<file path="src/rtl/d2b_converter_seq_pkg.sv">
// Shared definitions for the sequential BCD-to-binary converter:
// FSM state encoding, digit constants and the binary-width helper.
package d2b_defs;

   typedef enum logic [1:0] {
      S_IDLE = 2'd0,
      S_CONV = 2'd1,
      S_DONE = 2'd2
   } d2b_state_t;

   localparam int NIB_W   = 4;
   localparam int BCD_MAX = 9;
   localparam int SUB_TH  = 8;
   localparam int SUB_ADJ = 3;

   // Bits needed to hold 10**digits - 1, i.e. $clog2(10**digits).
   function automatic int calc_bin_w(input int digits);
      longint v;
      int     w;
      v = 1;
      for (int i = 0; i < digits; i++) begin
         v = v * 10;
      end
      w = 0;
      while ((longint'(1) << w) < v) begin
         w++;
      end
      return w;
   endfunction

endpackage

</file>
<file path="src/rtl/d2b_converter_seq_step.sv">
// One reverse double dabble iteration over {bcd field, binary field}.
// Ports: i_vec current shift register, o_vec shifted and corrected value.
module d2b_step
   import d2b_defs::*;
#(
   parameter  int DIGITS = 2,
   parameter  int BIN_W  = 7,
   localparam int W      = DIGITS * NIB_W + BIN_W
)(
   input  logic [W-1:0] i_vec,
   output logic [W-1:0] o_vec
);

   logic [W-1:0] w_sh;

   assign w_sh = i_vec >> 1;

   // After the shift a BCD digit holding >= 8 carried in a half-ten
   // from the digit above; taking 3 off restores a valid digit.
   always_comb begin
      o_vec = w_sh;
      for (int d = 0; d < DIGITS; d++) begin
         if (w_sh[BIN_W + NIB_W*d +: NIB_W] >= NIB_W'(SUB_TH)) begin
            o_vec[BIN_W + NIB_W*d +: NIB_W] =
               w_sh[BIN_W + NIB_W*d +: NIB_W] - NIB_W'(SUB_ADJ);
         end
      end
   end

endmodule

</file>
<file path="src/rtl/d2b_converter_seq.sv">
// Multi-cycle BCD-to-binary converter, one shift/correct step per clock,
// valid/ready on input and output. Optional macro: D2B_RANGE_CHECK_EN.
// Ports: clk, sys_rst_n (async low); in_valid/in_ready/bcd_in accept side;
// out_valid/out_ready/bin_out/bcd_err/range_err result side.
module d2b_converter_seq
   import d2b_defs::*;
#(
   parameter  int DEC_DIGITS = 2,
   parameter  int Max        = 99,
   parameter  int Min        = 0,
   localparam int N          = DEC_DIGITS * NIB_W,
   localparam int BIN_W      = calc_bin_w(DEC_DIGITS),
   localparam int CNT_W      = $clog2(BIN_W + 1)
)(
   input  logic             clk,
   input  logic             sys_rst_n,
   input  logic             in_valid,
   output logic             in_ready,
   input  logic [N-1:0]     bcd_in,
   output logic             out_valid,
   input  logic             out_ready,
   output logic [BIN_W-1:0] bin_out,
   output logic             bcd_err,
   output logic             range_err
);

   localparam int SR_W = N + BIN_W;

   if (Max < Min) begin : g_bad_range
      $error("d2b_converter_seq: Max below Min");
   end

   d2b_state_t       r_state;
   d2b_state_t       w_next_state;
   logic [SR_W-1:0]  r_shift;
   logic [SR_W-1:0]  w_step;
   logic [CNT_W-1:0] r_cnt;
   logic             r_bad;
   logic [BIN_W-1:0] r_bin;
   logic             r_bcd_err;
   logic             r_range_err;
   logic             w_bad;
   logic             w_last;
   logic             w_range;
   logic [BIN_W-1:0] w_res;

   d2b_step #(
      .DIGITS (DEC_DIGITS),
      .BIN_W  (BIN_W)
   ) u_step (
      .i_vec (r_shift),
      .o_vec (w_step)
   );

   always_comb begin
      w_bad = 1'b0;
      for (int d = 0; d < DEC_DIGITS; d++) begin
         if (bcd_in[NIB_W*d +: NIB_W] > NIB_W'(BCD_MAX)) begin
            w_bad = 1'b1;
         end
      end
   end

   assign w_last = (r_cnt == CNT_W'(BIN_W));
   assign w_res  = r_shift[BIN_W-1:0];

`ifdef D2B_RANGE_CHECK_EN
   assign w_range = (int'(w_res) > Max) || (int'(w_res) < Min);
`else
   assign w_range = 1'b0;
`endif

   always_ff @(posedge clk or negedge sys_rst_n) begin
      if (!sys_rst_n) begin
         r_state <= S_IDLE;
      end else begin
         r_state <= w_next_state;
      end
   end

   // A bad digit still passes through CONV for one cycle (no
   // iterations) so the result appears one edge after accept.
   always_comb begin
      w_next_state = r_state;
      in_ready     = 1'b0;
      out_valid    = 1'b0;
      unique case (r_state)
         S_IDLE: begin
            in_ready = 1'b1;
            if (in_valid) begin
               w_next_state = S_CONV;
            end
         end
         S_CONV: begin
            if (r_bad || w_last) begin
               w_next_state = S_DONE;
            end
         end
         S_DONE: begin
            out_valid = 1'b1;
            if (out_ready) begin
               w_next_state = S_IDLE;
            end
         end
         default: begin
            w_next_state = S_IDLE;
         end
      endcase
   end

   always_ff @(posedge clk or negedge sys_rst_n) begin
      if (!sys_rst_n) begin
         r_shift     <= '0;
         r_cnt       <= '0;
         r_bad       <= 1'b0;
         r_bin       <= '0;
         r_bcd_err   <= 1'b0;
         r_range_err <= 1'b0;
      end else begin
         unique case (r_state)
            S_IDLE: begin
               if (in_valid) begin
                  r_shift <= {bcd_in, {BIN_W{1'b0}}};
                  r_cnt   <= '0;
                  r_bad   <= w_bad;
               end
            end
            S_CONV: begin
               if (r_bad) begin
                  r_bin       <= '0;
                  r_bcd_err   <= 1'b1;
                  r_range_err <= 1'b0;
               end else if (w_last) begin
                  assert (r_shift[SR_W-1:BIN_W] == '0);
                  r_bin       <= w_res;
                  r_bcd_err   <= 1'b0;
                  r_range_err <= w_range;
               end else begin
                  r_shift <= w_step;
                  r_cnt   <= r_cnt + 1'b1;
               end
            end
            S_DONE: begin
               if (out_ready) begin
                  r_bcd_err   <= 1'b0;
                  r_range_err <= 1'b0;
               end
            end
            default: begin
            end
         endcase
      end
   end

   assign bin_out   = r_bin;
   assign bcd_err   = r_bcd_err;
   assign range_err = r_range_err;

endmodule

</file>
<file path="config.mk">
export PLATFORM = asap7
export DESIGN_NAME = d2b_converter_seq
export DESIGN_NICKNAME = d
export VERILOG_FILES = /design/src/rtl/d2b_converter_seq_pkg.sv /design/src/rtl/d2b_converter_seq_step.sv /design/src/rtl/d2b_converter_seq.sv
export SDC_FILE = /design/constraint.sdc
export NUM_CORES = 1
export LEC_CHECK = 0
export BUFFER_PORTS_ARGS = -buffer_cell BUFx2_ASAP7_75t_R
export CAP_MARGIN = 20
export CORE_MARGIN = 1.5
export CORE_UTILIZATION = 50
export CORNER = WC
export CTS_CLUSTER_SIZE = 24
export DETAILED_ROUTE_END_ITERATION = 10
export PLACE_DENSITY = 0.87
export SYNTH_ARGS = -nofsm -noshare
export SYNTH_HDL_FRONTEND = slang
export SYNTH_HIERARCHICAL = 1
export SYNTH_MINIMUM_KEEP_SIZE = 0
export SYNTH_SLANG_ARGS = --single-unit
</file>
<file path="constraint.sdc">
# times in ps, capacitances in fF
create_clock -name clk -period 365 [get_ports clk]
set_clock_uncertainty 10 [all_clocks]
set_input_delay 54.75 -clock clk [delete_from_list [all_inputs] [get_ports clk]]
set_output_delay 54.75 -clock clk [all_outputs]
set_load 10 [all_outputs]
</file>
<file path="asap7_excerpts/config.mk">
# Excerpt of asap7/config.mk
# A value set with ?= is a default, which the design's own settings replace.
export DONT_USE_CELLS          = *x1p*_ASAP7* *xp*_ASAP7*
export DONT_USE_CELLS          += SDF* ICG*
export IO_PLACER_H             ?= M4
export IO_PLACER_V             ?= M5
export PLACE_DENSITY ?= 0.60
export MIN_ROUTING_LAYER       ?= M2
export MIN_CLK_ROUTING_LAYER   ?= M4
export MAX_ROUTING_LAYER       ?= M7
</file>
<file path="asap7_excerpts/tech.lef">
# Excerpt of asap7/lef/asap7_tech_1x_201209.lef
LAYER M2
  TYPE ROUTING ;
  DIRECTION HORIZONTAL ;
  WIDTH 0.018 ;
  PITCH 0.045 0.036 ;
END M2
LAYER M3
  TYPE ROUTING ;
  DIRECTION VERTICAL ;
  PITCH 0.036 ;
  WIDTH 0.018 ;
END M3
LAYER M4
  TYPE ROUTING ;
  DIRECTION HORIZONTAL ;
  PITCH 0.048 ;
  WIDTH 0.024 ;
END M4
LAYER M5
  TYPE ROUTING ;
  DIRECTION VERTICAL ;
  PITCH 0.048 ;
  WIDTH 0.024 ;
END M5
LAYER M6
  TYPE ROUTING ;
  DIRECTION HORIZONTAL ;
  PITCH 0.064 ;
  WIDTH 0.032 ;
END M6
LAYER M7
  TYPE ROUTING ;
  DIRECTION VERTICAL ;
  PITCH 0.064 ;
  WIDTH 0.032 ;
  TYPE ROUTING ;
  DIRECTION VERTICAL ;
END M7
# Excerpt of asap7/lef/asap7sc7p5t_28_R_1x_220121a.lef
SITE asap7sc7p5t
  CLASS CORE ;
  SIZE 0.054 BY 0.270 ;
END asap7sc7p5t
</file>
<file path="asap7_excerpts/setRC.tcl">
# Excerpt of asap7/setRC.tcl
# Resistance in kohm and capacitance in fF, per um of wire. Final timing uses extracted values instead.
set_layer_rc -layer M2 -resistance 4.62311E-02 -capacitance 1.84542E-01
set_layer_rc -layer M3 -resistance 3.63251E-02 -capacitance 1.53955E-01
set_layer_rc -layer M4 -resistance 2.03083E-02 -capacitance 1.89434E-01
set_layer_rc -layer M5 -resistance 1.93005E-02 -capacitance 1.71593E-01
set_layer_rc -layer M6 -resistance 1.18619E-02 -capacitance 1.76146E-01
set_layer_rc -layer M7 -resistance 1.25311E-02 -capacitance 1.47030E-01
set_wire_rc -signal -resistance 3.23151E-02 -capacitance 1.73323E-01
set_wire_rc -clock -resistance 5.13971E-02 -capacitance 1.44549E-01
</file>
<file path="asap7_excerpts/cells.lib">
/* Parts of the Liberty data used for synthesis and timing (excerpt, values as in the source).
   Cells: for some kinds of gate, the type with the most total area after synthesis (run 1). It also
   covers part of the worst setup path after synthesis (run 1). Delay tables are given for some arcs
   of that path, cut to the rows and columns near its slews and loads. Where several tables fit an
   arc's edges, the slowest sets its delay; tables that set no delay on this path are left out.
   Units and nominal conditions, the same in each file, are given once. Everything else is left out.
   */
/* asap7/lib/NLDM/asap7sc7p5t_AO_RVT_SS_nldm_211120.lib.gz */
library (asap7sc7p5t_AO_RVT_SS_nldm_211120) {
  delay_model : table_lookup;
  capacitive_load_unit (1,ff);
  leakage_power_unit : "1pW";
  time_unit : "1ps";
  voltage_unit : "1V";
  nom_temperature : 100;
  nom_voltage : 0.63;
  operating_conditions (PVT_0P63V_100C) {
    process : 1;
    temperature : 100;
    voltage : 0.63;
  }
  lu_table_template (delay_template_7x7_x1) {
    variable_1 : input_net_transition;
    variable_2 : total_output_net_capacitance;
  }
  cell (AO21x1_ASAP7_75t_R) {
    area : 0.08748;
    leakage_power () {
      value : 1595.57;
    }
    pin (Y) {
      direction : output;
      function : "(A1 * A2) + (B)";
    }
    pin (A1) {
      direction : input;
      capacitance : 0.514506;
    }
    pin (A2) {
      direction : input;
      capacitance : 0.528252;
    }
    pin (B) {
      direction : input;
      capacitance : 0.529141;
    }
  }
  cell (AO21x2_ASAP7_75t_R) {
    area : 0.10206;
    pin (Y) {
      direction : output;
      function : "(A1 * A2) + (B)";
      timing () {
        related_pin : "B";
        timing_sense : positive_unate;
        timing_type : combinational;
        when : "(!A1 * A2)";
        cell_rise (delay_template_7x7_x1) {
          index_1 ("10, 20");
          index_2 ("1.44, 2.88");
          values ( \
            "24.0494, 29.1886", \
            "27.6767, 32.8423" \
          );
        }
      }
    }
    pin (A1) {
      direction : input;
      capacitance : 0.514953;
    }
    pin (A2) {
      direction : input;
      capacitance : 0.529686;
    }
    pin (B) {
      direction : input;
      capacitance : 0.530288;
    }
  }
}
/* asap7/lib/NLDM/asap7sc7p5t_INVBUF_RVT_SS_nldm_220122.lib.gz */
library (asap7sc7p5t_INVBUF_RVT_SS_nldm_211120) {
  lu_table_template (delay_template_7x7_x1) {
    variable_1 : input_net_transition;
    variable_2 : total_output_net_capacitance;
  }
  cell (INVx6_ASAP7_75t_R) {
    area : 0.11664;
    pin (Y) {
      direction : output;
      function : "!A";
      timing () {
        related_pin : "A";
        timing_sense : negative_unate;
        timing_type : combinational;
        cell_rise (delay_template_7x7_x1) {
          index_1 ("20, 40, 80, 160");
          index_2 ("5.76, 11.52, 23.04");
          values ( \
            "16.4209, 22.6516, 35.1772", \
            "21.8845, 30.0343, 42.7221", \
            "28.8694, 40.3867, 57.0058", \
            "38.0854, 53.9704, 77.0736" \
          );
        }
      }
    }
    pin (A) {
      direction : input;
      capacitance : 3.23191;
    }
  }
}
/* asap7/lib/NLDM/asap7sc7p5t_SEQ_RVT_SS_nldm_220123.lib */
library (asap7sc7p5t_SEQ_RVT_SS_nldm_220123) {
  cell (DFFASRHQNx1_ASAP7_75t_R) {
    area : 0.37908;
    leakage_power () {
      value : 4004.39;
    }
    pin (QN) {
      direction : output;
      function : "IQN";
    }
    pin (CLK) {
      direction : input;
      capacitance : 0.433982;
    }
    pin (D) {
      direction : input;
      capacitance : 0.527811;
    }
    pin (RESETN) {
      direction : input;
      capacitance : 0.704025;
    }
    pin (SETN) {
      direction : input;
      capacitance : 1.02641;
    }
    ff (IQN,IQNN) {
      clear : "!SETN";
      clocked_on : "CLK";
      next_state : "!D";
      preset : "!RESETN";
    }
  }
}
/* asap7/lib/NLDM/asap7sc7p5t_SIMPLE_RVT_SS_nldm_211120.lib.gz */
library (asap7sc7p5t_SIMPLE_RVT_SS_nldm_211120) {
  lu_table_template (delay_template_7x7_x1) {
    variable_1 : input_net_transition;
    variable_2 : total_output_net_capacitance;
  }
  cell (AND3x1_ASAP7_75t_R) {
    area : 0.08748;
    leakage_power () {
      value : 1507.8;
    }
    pin (Y) {
      direction : output;
      function : "(A * B * C)";
      timing () {
        related_pin : "C";
        timing_sense : positive_unate;
        timing_type : combinational;
        cell_rise (delay_template_7x7_x1) {
          index_1 ("10, 20");
          index_2 ("0.72, 1.44");
          values ( \
            "35.3801, 41.2775", \
            "37.4584, 43.3285" \
          );
        }
      }
    }
    pin (A) {
      direction : input;
      capacitance : 0.548668;
    }
    pin (B) {
      direction : input;
      capacitance : 0.511133;
    }
    pin (C) {
      direction : input;
      capacitance : 0.510343;
    }
  }
  cell (NOR2x2_ASAP7_75t_R) {
    area : 0.1458;
    pin (Y) {
      direction : output;
      function : "(!A * !B)";
      timing () {
        related_pin : "A";
        timing_sense : negative_unate;
        timing_type : combinational;
        cell_fall (delay_template_7x7_x1) {
          index_1 ("20, 40, 80");
          index_2 ("2.88, 5.76, 11.52, 23.04");
          values ( \
            "21.0261, 28.1682, 42.2903, 70.3239", \
            "28.217, 35.8655, 49.7861, 77.8658", \
            "38.6908, 49.063, 65.4783, 93.3332" \
          );
        }
      }
    }
    pin (A) {
      direction : input;
      capacitance : 1.81013;
    }
    pin (B) {
      direction : input;
      capacitance : 1.92722;
    }
  }
}
</file>
# Word-level counts from Yosys, hierarchy flattened
# Index checks and enable logic that the tools add are counted.
dict set report classes {
  mux 26
  order_cmp 4
  addsub 3
  n_reduce_logical 10
  n_eq_ne 9
}
# operator n
set op_table {}
lappend op_table {{15-bit two-way mux} 3}
lappend op_table {{15-bit one-hot mux with 2 select lines} 1}
lappend op_table {{7-bit two-way mux} 2}
lappend op_table {{2-bit != test (second input constant)} 5}
lappend op_table {{3-bit two-way mux} 3}
lappend op_table {{4-bit > comparator (second input constant)} 2}
lappend op_table {{1-bit two-way mux} 8}
lappend op_table {{4-bit two-way mux} 2}
lappend op_table {{2-bit two-way mux} 3}
lappend op_table {{2-bit one-hot mux with 3 select lines} 1}
lappend op_table {{3-bit one-hot mux with 2 select lines} 1}
lappend op_table {{3-bit AND reduction} 2}
lappend op_table {{2-bit nonzero test} 3}
lappend op_table {{3-bit by 4-bit >= comparator with 1-bit output (second input constant)} 1}
lappend op_table {{4-bit >= comparator (second input constant)} 1}
lappend op_table {{1-bit one-hot mux with 2 select lines} 2}
lappend op_table {{2-bit AND reduction} 2}
lappend op_table {{4-bit AND reduction} 1}
lappend op_table {{3-bit by 2-bit subtractor with 4-bit output (second input constant)} 1}
lappend op_table {{4-bit by 2-bit subtractor with 4-bit output (second input constant)} 1}
lappend op_table {{3-bit by 1-bit adder with 3-bit output (second input constant)} 1}
lappend op_table {{3-bit == test (second input constant)} 1}
lappend op_table {{3-bit != test (second input constant)} 1}
lappend op_table {{2-bit by 1-bit == test with 1-bit output (second input constant)} 1}
lappend op_table {{other kinds (3)} 3}
dict set report totals {
  in_bits 12
  reg_bits 30
  output_inout_bits 11
}

# Depth between registers and ports, before layout
# Gate-level depths: netlist (run 1).
dict set report depth {
  word_depth 5
  mapped_depth 7
}

# Cells and area by module
# Netlist (run 1), hierarchy kept.
# mod instances seq_area_each_um2 cells_per_inst area_each_um2
set by_module_without_submodules {}
lappend by_module_without_submodules {d2b_converter_seq 1 10.993 157 22.220}
lappend by_module_without_submodules {d2b_step 1 0.000 20 1.735}

# Least setup slack after synthesis (run 1)
# OpenSTA, ideal clock, no wires.
dict set report synth_timing {
  path_type {flip-flop to flip-flop}
  from {register r_cnt[0]}
  to {register r_shift[6]}
  required_ps 320.8
  path_stages_with_launch 8
  arrival_ps 360.3
  setup_time_ps 34.2
  slack_ps -39.6
  n_path_buf 1
  path_cell_list {DFFASRHQNx1 > OA31x2 > AND3x4 > NOR2x2 > INVx6 > BUFx12f > AND3x1 > AO21x2}
}
dict set report synth_via {
  elab_chain_cells 3
}
# element line
set synth_rtl {}
lappend synth_rtl {{start, declared} d2b_converter_seq.sv:37} ;# logic [CNT_W-1:0] r_cnt;
lappend synth_rtl {{start signal, assigned} d2b_converter_seq.sv:140} ;# r_cnt <= r_cnt + 1'b1;
lappend synth_rtl {{3-bit == test} d2b_converter_seq.sv:64} ;# assign w_last = (r_cnt == CNT_W'(BIN_W));
lappend synth_rtl {{2-bit != test (no line)} n/a}
lappend synth_rtl {{4-bit AND reduction (no line)} n/a}
lappend synth_rtl {{end signal, assigned} d2b_converter_seq.sv:123} ;# r_shift <= {bcd_in, {BIN_W{1'b0}}};
lappend synth_rtl {{end signal, assigned} d2b_converter_seq.sv:139} ;# r_shift <= w_step;
lappend synth_rtl {{end, declared} d2b_converter_seq.sv:35} ;# logic [SR_W-1:0] r_shift;
# Every way passes these cells.
# A chain may end at the register's enable or synchronous reset.

# Final worst setup path (run 1)
dict set report layout_timing {
  from {register r_state[1]}
  to {output port out_valid}
}
dict set report layout_via {
  elab_chain_cells 2
}
# element line
set layout_rtl {}
lappend layout_rtl {{start, declared} d2b_converter_seq.sv:33} ;# d2b_state_t r_state;
lappend layout_rtl {{start signal, assigned} d2b_converter_seq.sv:77} ;# r_state <= w_next_state;
lappend layout_rtl {{2-bit == test} d2b_converter_seq.sv:87} ;# unique case (r_state)
lappend layout_rtl {{1-bit two-way mux} d2b_converter_seq.sv:87}
lappend layout_rtl {{end, declared} d2b_converter_seq.sv:20} ;# output logic out_valid,
# Every way passes these cells.

# The excerpt's cells in the synthesized netlist (run 1)
# lib_cell n area_um2
set synth_cells_by_type {}
lappend synth_cells_by_type {DFFASRHQNx1 29 10.993}
lappend synth_cells_by_type {AO21x1 29 2.537}
lappend synth_cells_by_type {AND3x1 17 1.487}
lappend synth_cells_by_type {NOR2x2 1 0.146}
lappend synth_cells_by_type {INVx6 1 0.117}
lappend synth_cells_by_type {AO21x2 1 0.102}
lappend synth_cells_by_type {{other types (26)} 99 8.573}
lappend synth_cells_by_type {total 177 23.955}

# Cell delays on the worst setup path before layout (run 1)
# OpenSTA, ideal clock, no wires.
dict set report synth_launch {
  path_type {flip-flop to flip-flop}
  launch_clk_at_ps 0.0
}
# lib_cell arc edge_in_out input_slew_ps fanout load_fF arc_delay_ps
set synth_arcs {}
lappend synth_arcs {DFFASRHQNx1 {CLK to QN} {rise to rise} 0.0 5 4.05 104.3}
lappend synth_arcs {OA31x2 {A1 to Y} {rise to rise} 77.9 2 1.42 62.9}
lappend synth_arcs {AND3x4 {C to Y} {rise to rise} 22.5 3 2.72 44.4}
lappend synth_arcs {NOR2x2 {A to Y} {rise to fall} 21.9 8 6.93 31.8}
lappend synth_arcs {INVx6 {A to Y} {fall to rise} 42.9 9 7.94 25.6}
lappend synth_arcs {BUFx12f {A to Y} {rise to rise} 30.4 10 9.32 32.3}
lappend synth_arcs {AND3x1 {C to Y} {rise to rise} 18.8 1 0.53 35.6}
lappend synth_arcs {AO21x2 {B to Y} {rise to rise} 17.7 1 0.53 23.6}
dict set report synth_capture {
  arrival_ps 360.3
  required_ps 320.8
  slack_ps -39.6
}

==> out/results.ini, run 1 <==
[clock_tree]
clk_path_buf_depth=2
cts_tree=built
cts_made_buffers=5
cts.sinks=29
cts_root_buf=BUFx2
clk_latency_ps=76
path_clk_slew_ps=50
htreeDepth=2

[final_layout]
final_common_cell=BUFx2
final_area_um2=29.60
mostFrequentLayoutCells=37 x BUFx2, 30 x INVx1, 29 x AO21x1, 29 x DFFASRHQNx1, 29 x TIEHIx1
area_growth_syn_to_layout_pct=23.55
post-route-util_pct=63.94
final_nets=247
instances_no_fill=286
antenna_cells=0
drive_above_1_share_pct=32.20

[floorplan]
ios=23
fp-row-count=25
die_h_um=9.921
design.core.area_um2=46.29
die_width_um=9.921
start_util_pct=51.75
die_area_um2=98.43

[pwr]
switching_share_pct=41.88
pwr-share-comb_pct=56.0
p_switching_w=0.0001464
p_leak_nw=306.5
clock_power_share_pct=16.4
p_int_w=0.0002029
peakVddDrop_mv=3.171
power_density_nw_per_um2=11810
p_seq_share_pct=27.6

[detailed_routing]
wirelength_um=412
drt-pass1-iter-count=4
drt_iter0_drc=36
antenna_left=0
drcViolationCount=0
viasPerCell=5.626
routedWlPerCell_um=1.441
vias=1609

[sta]
setup_viol=1
worst_slew_pin_slew_ps=192.7
fin_crit_sh_pct=100.3
max_slew_margin_pct=39.77
timing.setup.tns_ps=-1.257
period_needed_ps=366.3
drv_slew=0
clock.fmax_mhz=2730
rsz0062_at_grt=yes
layout_setup_ws_ps=-1.257
finalHoldViolCount=0

[global_routing]
grt_max_degree=30
grt_first_pass_wirelength_um=682
grt_usage_pct=5.353
grt_pass1_vias=1548
gr-total-overflow=0

[setup_path]
r2r_slack_ps=2
cp-end-kind=output port
worst_ep_required_time_ps=300
cp_max_fo=3
arrival_ps=302
crit_type=reg -> out
critPathLaunchType=flip-flop

[hold_path]
hold_class=in -> async

[run]
drv_cap=0

[synthesis]
yosys-top-cells-area=DFFASRHQNx1 46%, AO21x1 11%, AND3x1 6.2%, INVx1 5.7%, BUFx2 4.9%
synthCells=177
synth_cell_types=32
yosys.area.top_type=DFFASRHQNx1
yosys_warnings=33
ys.flop_type=DFFASRHQNx1
syn_area_per_cell_um2=0.1353
synthArstFlopShare_pct=100.0
ys_seq_area_share_pct=45.89
post-synth-top-area-fraction_pct=45.89
ys_ff_latch=29
syn_area_um2=23.96

[run_status]
failed_checks=setup timing
status=finished, violations left

[placement]
hpwl_um=295.5
place_area_um2=27.06
place_inst=265
port_buffers=21
gp_congestion=0.4838

==> power groups by stage <==
stage	logic, W	clock network [W]	registers [W]
final	0.000196	0.0000572	0.0000967
after floorplan	0.000161	0	0.000100
after detailed placement	0.000167	0	0.0000995
after CTS	0.000186	0.0000576	0.0000967
after global routing	0.000204	0.0000600	0.0000980
after global placement	0.000164	0	0.0000989
==> registers in the layout (all words and copies together) (netlist names) <==
name and flops:
bcd_err 1, bin_out 7, r_bad 1, r_cnt 3, r_shift 15, r_state 2
==> metrics by stage <==
stage / total power [W] / hold slack (ps) / worst slack (ps)
6_report: 0.0003496 / 16.48 / -1.257
5_1_grt: 0.0003623 / 16.35 / -9.105
4_1_cts: 0.0003406 / 18.61 / 0.01874
3_5_place_dp: 0.0002661 / 67.83 / -0.9605
3_3_place_gp: 0.0002633 / 66.46 / 6.505
2_1_floorplan: 0.0002609 / 16.50 / -35.12
==> repair_timing <==
action	4_1_cts	5_1_grt
pin swaps	2	1
hold buffers	3	0
gates cloned	1	0
setup buffers	5	4
hold endpoints to repair	30	0
setup endpoints to repair	7	19
resized for setup	11	9
==> cells in the mapped netlist, types with 2 or more instances <==
master       instances
OA21x2               3
AND2x2               8
OAI21x1              2
DFFASRHQNx1         29
BUFx12f              2
AO21x1              29
AND5x1               2
NOR2x1               9
AOI211x1             5
NAND2x1              3
OR3x1                2
TIELOx1              2
AND3x1              17
BUFx2               16
INVx1               31
==> worst paths after layout <==
| kind | from | to | cells past startpoint |
|---|---|---|---|
| worst min-delay path | sys_rst_n | r_state[1] | 2 |
| max in group asynchronous | sys_rst_n | r_shift[13] | 2 |
| worst max register to register | r_bad | r_shift[8] | 6 |
| worst min register to register | bin_out[4] | bin_out[4] | 1 |
| worst max-delay path | r_state[1] | out_valid | 4 |
| min in group clk | bcd_in[3] | r_shift[10] | 3 |
==> critical path, stage by stage, from the launching register on <==
cell and delay [ps]:
DFFASRHQNx1 113, BUFx6f 40, INVx3 11, AND2x4 30, BUFx12f 29
==> cells by family after synthesis <==
family                    share of synthesized area (%)
and+or+nand+nor                                   18.81
buffers and inverters                             13.88
AOI/OAI and AO/OA                                 18.81
other                                            0.5478
xor gates and xnor gates                          2.069
DFF                                               45.89
==> area by class of cell <==
class | count | area (um2)
tap | 50 | 1.458
timing repair inverter | 1 | 0.08748
clock buffer | 7 | 0.7727
clock inverter | 1 | 0.08748
tie | 31 | 1.356
inverter | 33 | 1.575
sequential | 29 | 10.99
timing repair buffer | 41 | 3.412
multi-input combinational | 93 | 9.856
fill | 239 | 16.69
==> per-layer routing <==
metal	vias to the layer above	wire length, um	global-route usage (%)
M4	9	47	2.465
M3	108	204	10.78
M2	852	151	11.34
M7	-	0	0
M5	0	8	1.447
M1	640	-	-
M6	0	0	0
No activity file was read; power rests on OpenSTA's default activity.
==> inputs of run 2 (changes only) <==
- SKIP_CTS_REPAIR_TIMING: unset -> 1
==> run 2 against run 1 <==
Sequential cell count unchanged. The flow still finishes with violations (setup timing). Clock power down 1%. Critical path depth increased by 2. Maximum frequency is 2.4% lower. Total power rose by 0.84%. Non-clock buffer count did not move. First-iteration DRC count down 53%. Sequential power increased by 1%. Worst setup slack got worse by 9.2 ps. Die area did not move. Wire length unchanged. Global-route usage is 0.26 points lower. Highest routed layer unchanged.
==> out/results.ini, run 2 (same netlist as run 1, synthesis figures left out) <==
[detailed_routing]
drcViolationCount=0  ; unchanged
antenna_left=0  ; unchanged
wirelength_um=412  ; unchanged
vias=1587  ; -1.4%
viasPerCell=5.530  ; -1.7%
routedWlPerCell_um=1.436  ; -0.35%
drt-pass1-iter-count=3  ; -1
drt_iter0_drc=17  ; -53%

[clock_tree]
htreeDepth=2  ; unchanged
clk_latency_ps=75  ; about the same
cts_tree=built
clk_path_buf_depth=2  ; unchanged
cts_made_buffers=5  ; unchanged
cts.sinks=29  ; unchanged
cts_root_buf=BUFx2
path_clk_slew_ps=46  ; -3 ps

[floorplan]
ios=23  ; unchanged
design.core.area_um2=46.29  ; unchanged
fp-row-count=25  ; unchanged
die_area_um2=98.43  ; unchanged
die_h_um=9.921  ; unchanged
start_util_pct=51.75  ; unchanged
die_width_um=9.921  ; unchanged

[pwr]
finalPower_w=0.0003525  ; +0.84%
p_leak_nw=309.3  ; +0.91%
peakVddDrop_mv=2.620  ; -17%
power_density_nw_per_um2=11850  ; +0.34%

[placement]
gp_congestion=0.4838  ; unchanged
place_inst=265  ; unchanged
port_buffers=21  ; unchanged
pre_cts_ws_ps=-0.9605  ; unchanged
hpwl_um=295.5  ; unchanged

[global_routing]
grt_pass1_vias=1495  ; -3.4%
grt_usage_pct=5.094  ; -0.26 points
grt_first_pass_wirelength_um=653  ; -4.3%
grt_max_degree=30  ; unchanged
gr-total-overflow=0  ; unchanged

[final_layout]
multi_input_comb_area_um2=9.856  ; unchanged
seqCellArea_um2=10.99  ; unchanged
nFillCells=235  ; -1.7%
mostFrequentLayoutCells=38 x BUFx2, 30 x INVx1, 29 x AO21x1, 29 x DFFASRHQNx1, 29 x TIEHIx1
antenna_cells=0  ; unchanged
instances_no_fill=287  ; +0.35%
final_common_cell=BUFx2
final_nets=248  ; +0.40%
top_register=r_shift
drive_above_1_share_pct=32.49  ; +0.29 points
post-route-util_pct=64.25  ; +0.31 points
area_growth_syn_to_layout_pct=24.16
largest_reg_flops=15  ; unchanged

[hold_path]
hold_class=in -> async

[sta]
setup_viol=17  ; +16
rsz0062_at_grt=yes
finalHoldViolCount=0  ; unchanged
drv_slew=0  ; unchanged
worst_slew_pin_slew_ps=189.0  ; -3.696 ps
fin_crit_sh_pct=102.9  ; +2.5 points
layout_setup_ws_ps=-10.44  ; -9.179 ps
clock.fmax_mhz=2664  ; -2.4%
period_needed_ps=375.4  ; +9.179 ps
max_slew_margin_pct=40.93  ; +1.2 points
holdWs_ps=15.71  ; -0.7696 ps

[setup_path]
cp-end-kind=flip-flop
crit_type=reg -> reg
r2r_slack_ps=-10  ; -12 ps
worst_ep_required_time_ps=402  ; +101 ps
cp_max_fo=13  ; +10
critPathLaunchType=flip-flop
arrival_ps=412  ; +110 ps

[run_status]
status=finished, violations left
failed_checks=setup timing

[run]
drv_cap=0  ; unchanged

[run 2: cell count changes in the layout (fill, tap and decap cells not counted), sizes merged]
cell  before  now
INV       35   36
[run 2: stage by stage]
stage / instance area, um2 / setup TNS (ps)
global placement: 27.06 / 0
finish: 29.74 / -78.19
global route: 29.74 / -261.1
CTS: 27.92 / -138.5
detailed placement: 27.06 / -0.9605
floorplan: 25.24 / -276.0
[run 2: area by class of cell]
| cell class | instances | share of cell area, % |
|---|---|---|
| timing repair inverter | 2 | 0.6373 |
| tap | 50 | 4.902 |
| sequential | 29 | 36.96 |
| timing repair buffer | 41 | 11.62 |
| clock inverter | 1 | 0.2941 |
| tie | 31 | 4.559 |
| inverter | 33 | 5.294 |
| clock buffer | 7 | 2.598 |
| multi-input combinational | 93 | 33.14 |
[run 2: layer usage]
metal	track usage [%]	vias to the layer above	routed length (um)
M2	11.05	859	151
M4	2.260	9	43
M1	-	641	-
M7	0	-	0
M3	10.06	78	208
M6	0	0	0
M5	1.447	0	8
[run 2: critical path, stage by stage, from the launching register on]
cell and delay (ps):
DFFASRHQNx1 117, BUFx2 44, AND3x4 43, NOR2x2 45
INVx5 39, NOR2x1 20, AO21x1 26
[run 2: path summary, 6_finish.rpt]
kind                            startpoint     endpoint  cells past startpoint
worst max-delay path            r_state[1]  r_shift[12]                      6
worst min-delay path             sys_rst_n   r_state[1]                      2
worst max register to register  r_state[1]  r_shift[12]                      6
worst min register to register  bin_out[0]   bin_out[0]                      1
max in group asynchronous        sys_rst_n  r_shift[11]                      2
min in group clk                 bcd_in[3]  r_shift[10]                      3
[run 2: power breakdown]
part	switching, W	internal, W	total, W
Combinational	0.000108	0.0000903	0.000198
Clock	0.0000266	0.0000299	0.0000566
Sequential	0.0000139	0.0000839	0.0000978
Total	0.000148	0.000204	0.000353
==> inputs of run 3 (changes only) <==
- ABC_AREA: unset -> 1
- PLACE_DENSITY: 0.87 -> 0.86
==> run 3 against run 2 <==
The flow still finishes with violations (setup timing). Register-to-register slack barely moved. Wire length rose by 21%. First-iteration DRC count rose by 29%. Synthesized cell count rose by 29%. Non-clock buffer count rose by 14. Sequential power fell by 1%. Design area rose by 28%. Sequential cell count did not move. Sequential share of layout area fell by 8.2 points. Critical path type is now reg -> out.
==> out/results.ini, run 3 <==
[final_layout]
area_growth_syn_to_layout_pct=22.96
nFillCells=295  ; +26%
seqCellArea_um2=10.99  ; unchanged
antenna_cells=0  ; unchanged
drive_above_1_share_pct=41.81  ; +9.3 points
mostFrequentLayoutCells=51 x NAND2x1, 42 x BUFx2, 39 x NAND2x2
post-route-util_pct=64.51  ; +0.26 points
final_common_cell=NAND2x1
top_register=r_shift
final_nets=310  ; +25%
largest_reg_flops=15  ; unchanged
multi_input_comb_area_um2=16.55  ; +68%

[placement]
gp_congestion=0.5369  ; +11%
port_buffers=21  ; unchanged
hpwl_um=384.6  ; +30%

[global_routing]
grt_use_m3_pct=10.25  ; +0.20 points
gr-total-overflow=0  ; unchanged
gr-usage-m4_pct=2.161  ; -0.099 points
grt_usage_pct=5.051  ; -0.042 points
grt_busiest_layer=M2
grt_first_pass_wirelength_um=797  ; +22%
grt_pass1_vias=1807  ; +21%
grt_max_degree=30  ; unchanged
m2_usage_pct=10.64  ; -0.40 points

[synthesis]
ys_ff_latch=29  ; unchanged
syn_area_per_cell_um2=0.1362  ; +0.64%
ys_seq_area_share_pct=35.40  ; -10 points
synthTopCellsByCount=57 x NAND2x1, 33 x NAND2x2, 29 x DFFASRHQNx1, 23 x INVx1, 12 x BUFx2
yosysMostFrequentCell=NAND2x1
synth_cell_types=33  ; +3.1%
synthArstFlopShare_pct=100.0  ; unchanged
yosys-top-cells-area=DFFASRHQNx1 35%, NAND2x1 16%, NAND2x2 15%, OAI21x1 4.1%, INVx1 3.2%
yosys_warnings=33  ; unchanged
post-synth-top-area-fraction_pct=35.40  ; -10 points
synthCells=228  ; +29%
ys.flop_type=DFFASRHQNx1
syn_area_um2=31.06  ; +30%
yosys.area.top_type=DFFASRHQNx1

[floorplan]
ios=23  ; unchanged
fp-row-count=28  ; +12%
start_util_pct=52.46  ; +0.71 points
die_h_um=10.88  ; +9.7%
design.core.area_um2=59.19  ; +28%
die_width_um=10.88  ; +9.7%
die_area_um2=118.4  ; +20%

[hold_path]
hold_class=in -> reg

[clock_tree]
cts_tree=built
cts_made_buffers=5  ; unchanged
cts_root_buf=BUFx2
cts.sinks=29  ; unchanged
htreeDepth=2  ; unchanged
path_clk_slew_ps=42  ; -4 ps
clk_latency_ps=74  ; about the same
clk_path_buf_depth=2  ; unchanged

[sta]
fin_crit_sh_pct=104.2  ; +1.3 points
period_needed_ps=380.4  ; +4.927 ps
finalHoldViolCount=0  ; unchanged
layout_setup_ws_ps=-15.36  ; -4.927 ps
setup_viol=15  ; -2
max_slew_margin_pct=38.81  ; -2.1 points
rsz0062_at_grt=yes
clock.fmax_mhz=2629  ; -1.3%
holdWs_ps=21.21  ; +5.504 ps
worst_slew_pin_slew_ps=195.8  ; +6.779 ps
drv_slew=0  ; unchanged

[setup_path]
crit_type=reg -> out
arrival_ps=316  ; -96 ps
r2r_slack_ps=-11  ; about the same
cp_max_fo=6  ; -7
critPathLaunchType=flip-flop
worst_ep_required_time_ps=300  ; -101 ps
cp-end-kind=output port

[detailed_routing]
wirelength_um=500  ; +21%
routedWlPerCell_um=1.408  ; -1.9%
vias=1948  ; +23%
drcViolationCount=0  ; unchanged
antenna_left=0  ; unchanged
drt_iter0_drc=22  ; +5
drt-pass1-iter-count=2  ; -1
viasPerCell=5.487  ; -0.76%

[run_status]
failed_checks=setup timing
status=finished, violations left

[pwr]
power_density_nw_per_um2=13260  ; +12%
p_leak_nw=387.0  ; +25%
peakVddDrop_mv=4.164  ; +59%

[run]
drv_cap=0  ; unchanged

==> run 3: cell count changes after synthesis, moves of 7 or more <==
cell	before	now
NAND2x1	3	57
NAND2x2	0	33
AO21x1	29	5
AND3x1	17	8
OAI21x1	2	11
INVx1	31	23
AND2x2	8	1
INVx2	0	7
==> run 3: per-stage QoR <==
stage          instance area, um2  worst slack (ps)  setup TNS (ps)  total power [W]  instances
2_1_floorplan               32.54            -40.38          -426.5        0.0003794        256
3_5_place_dp                35.47             4.959               0        0.0004058        336
3_3_place_gp                35.47             6.836               0        0.0004013        336
6_report                    38.19            -15.36          -113.0        0.0005064        355
4_1_cts                     36.39            -64.00          -95.46        0.0004642        344
5_1_grt                     38.19            -28.65          -337.9        0.0005244        355
==> run 3: worst paths after layout <==
check / startpoint / depth (start not counted) / endpoint
max in group asynchronous: sys_rst_n / 2 / r_shift[11]
min: bcd_in[7] / 4 / r_bad
min reg2reg: bin_out[2] / 3 / bin_out[2]
min in group asynchronous: sys_rst_n / 2 / bin_out[2]
max reg2reg: r_state[0] / 7 / r_shift[3]
max: r_state[0] / 4 / out_valid
==> run 3: per-layer routing <==
metal	share of wire (%)	wire length [um]	up-vias
M1	-	-	778
M2	36	182	1053
M3	51	254	103
M4	9.8	49	14
M5	2.8	14	0
M6	0	0	0
M7	0	0	-
==> run 3: power breakdown <==
group	switching (W)	total, W	internal (W)
Combinational	0.000211	0.000351	0.000140
Sequential	0.0000116	0.0000964	0.0000847
Clock	0.0000248	0.0000589	0.0000342
==> run 3: final cells by class <==
class / instances / area share (%)
Clock buffer: 8 / 2.405
Inverter: 33 / 4.391
Multi-Input combinational cell: 143 / 43.34
Sequential cell: 29 / 28.79
Tap cell: 56 / 4.276
Tie cell: 31 / 3.551
Timing Repair Buffer: 55 / 13.25
==> run 3: cell families (layout without fill, tap and decap cells) <==
kind of cell           after synthesis  in the layout  share of synthesized area, %
AND/OR/NAND/NOR                    113            113                         40.38
buffers and inverters               53             96                         12.63
flip-flops                          29             29                         35.40
AO/OA/AOI/OAI                       28             28                         10.09
other                                3             31                        0.4225
XOR/XNOR                             2              2                         1.080
==> run 3: critical path: stages (launching register included) <==
cell and delay, ps:
DFFASRHQNx1 118, INVx3 31, BUFx6f 35, NOR2x2 17, BUFx6f 38
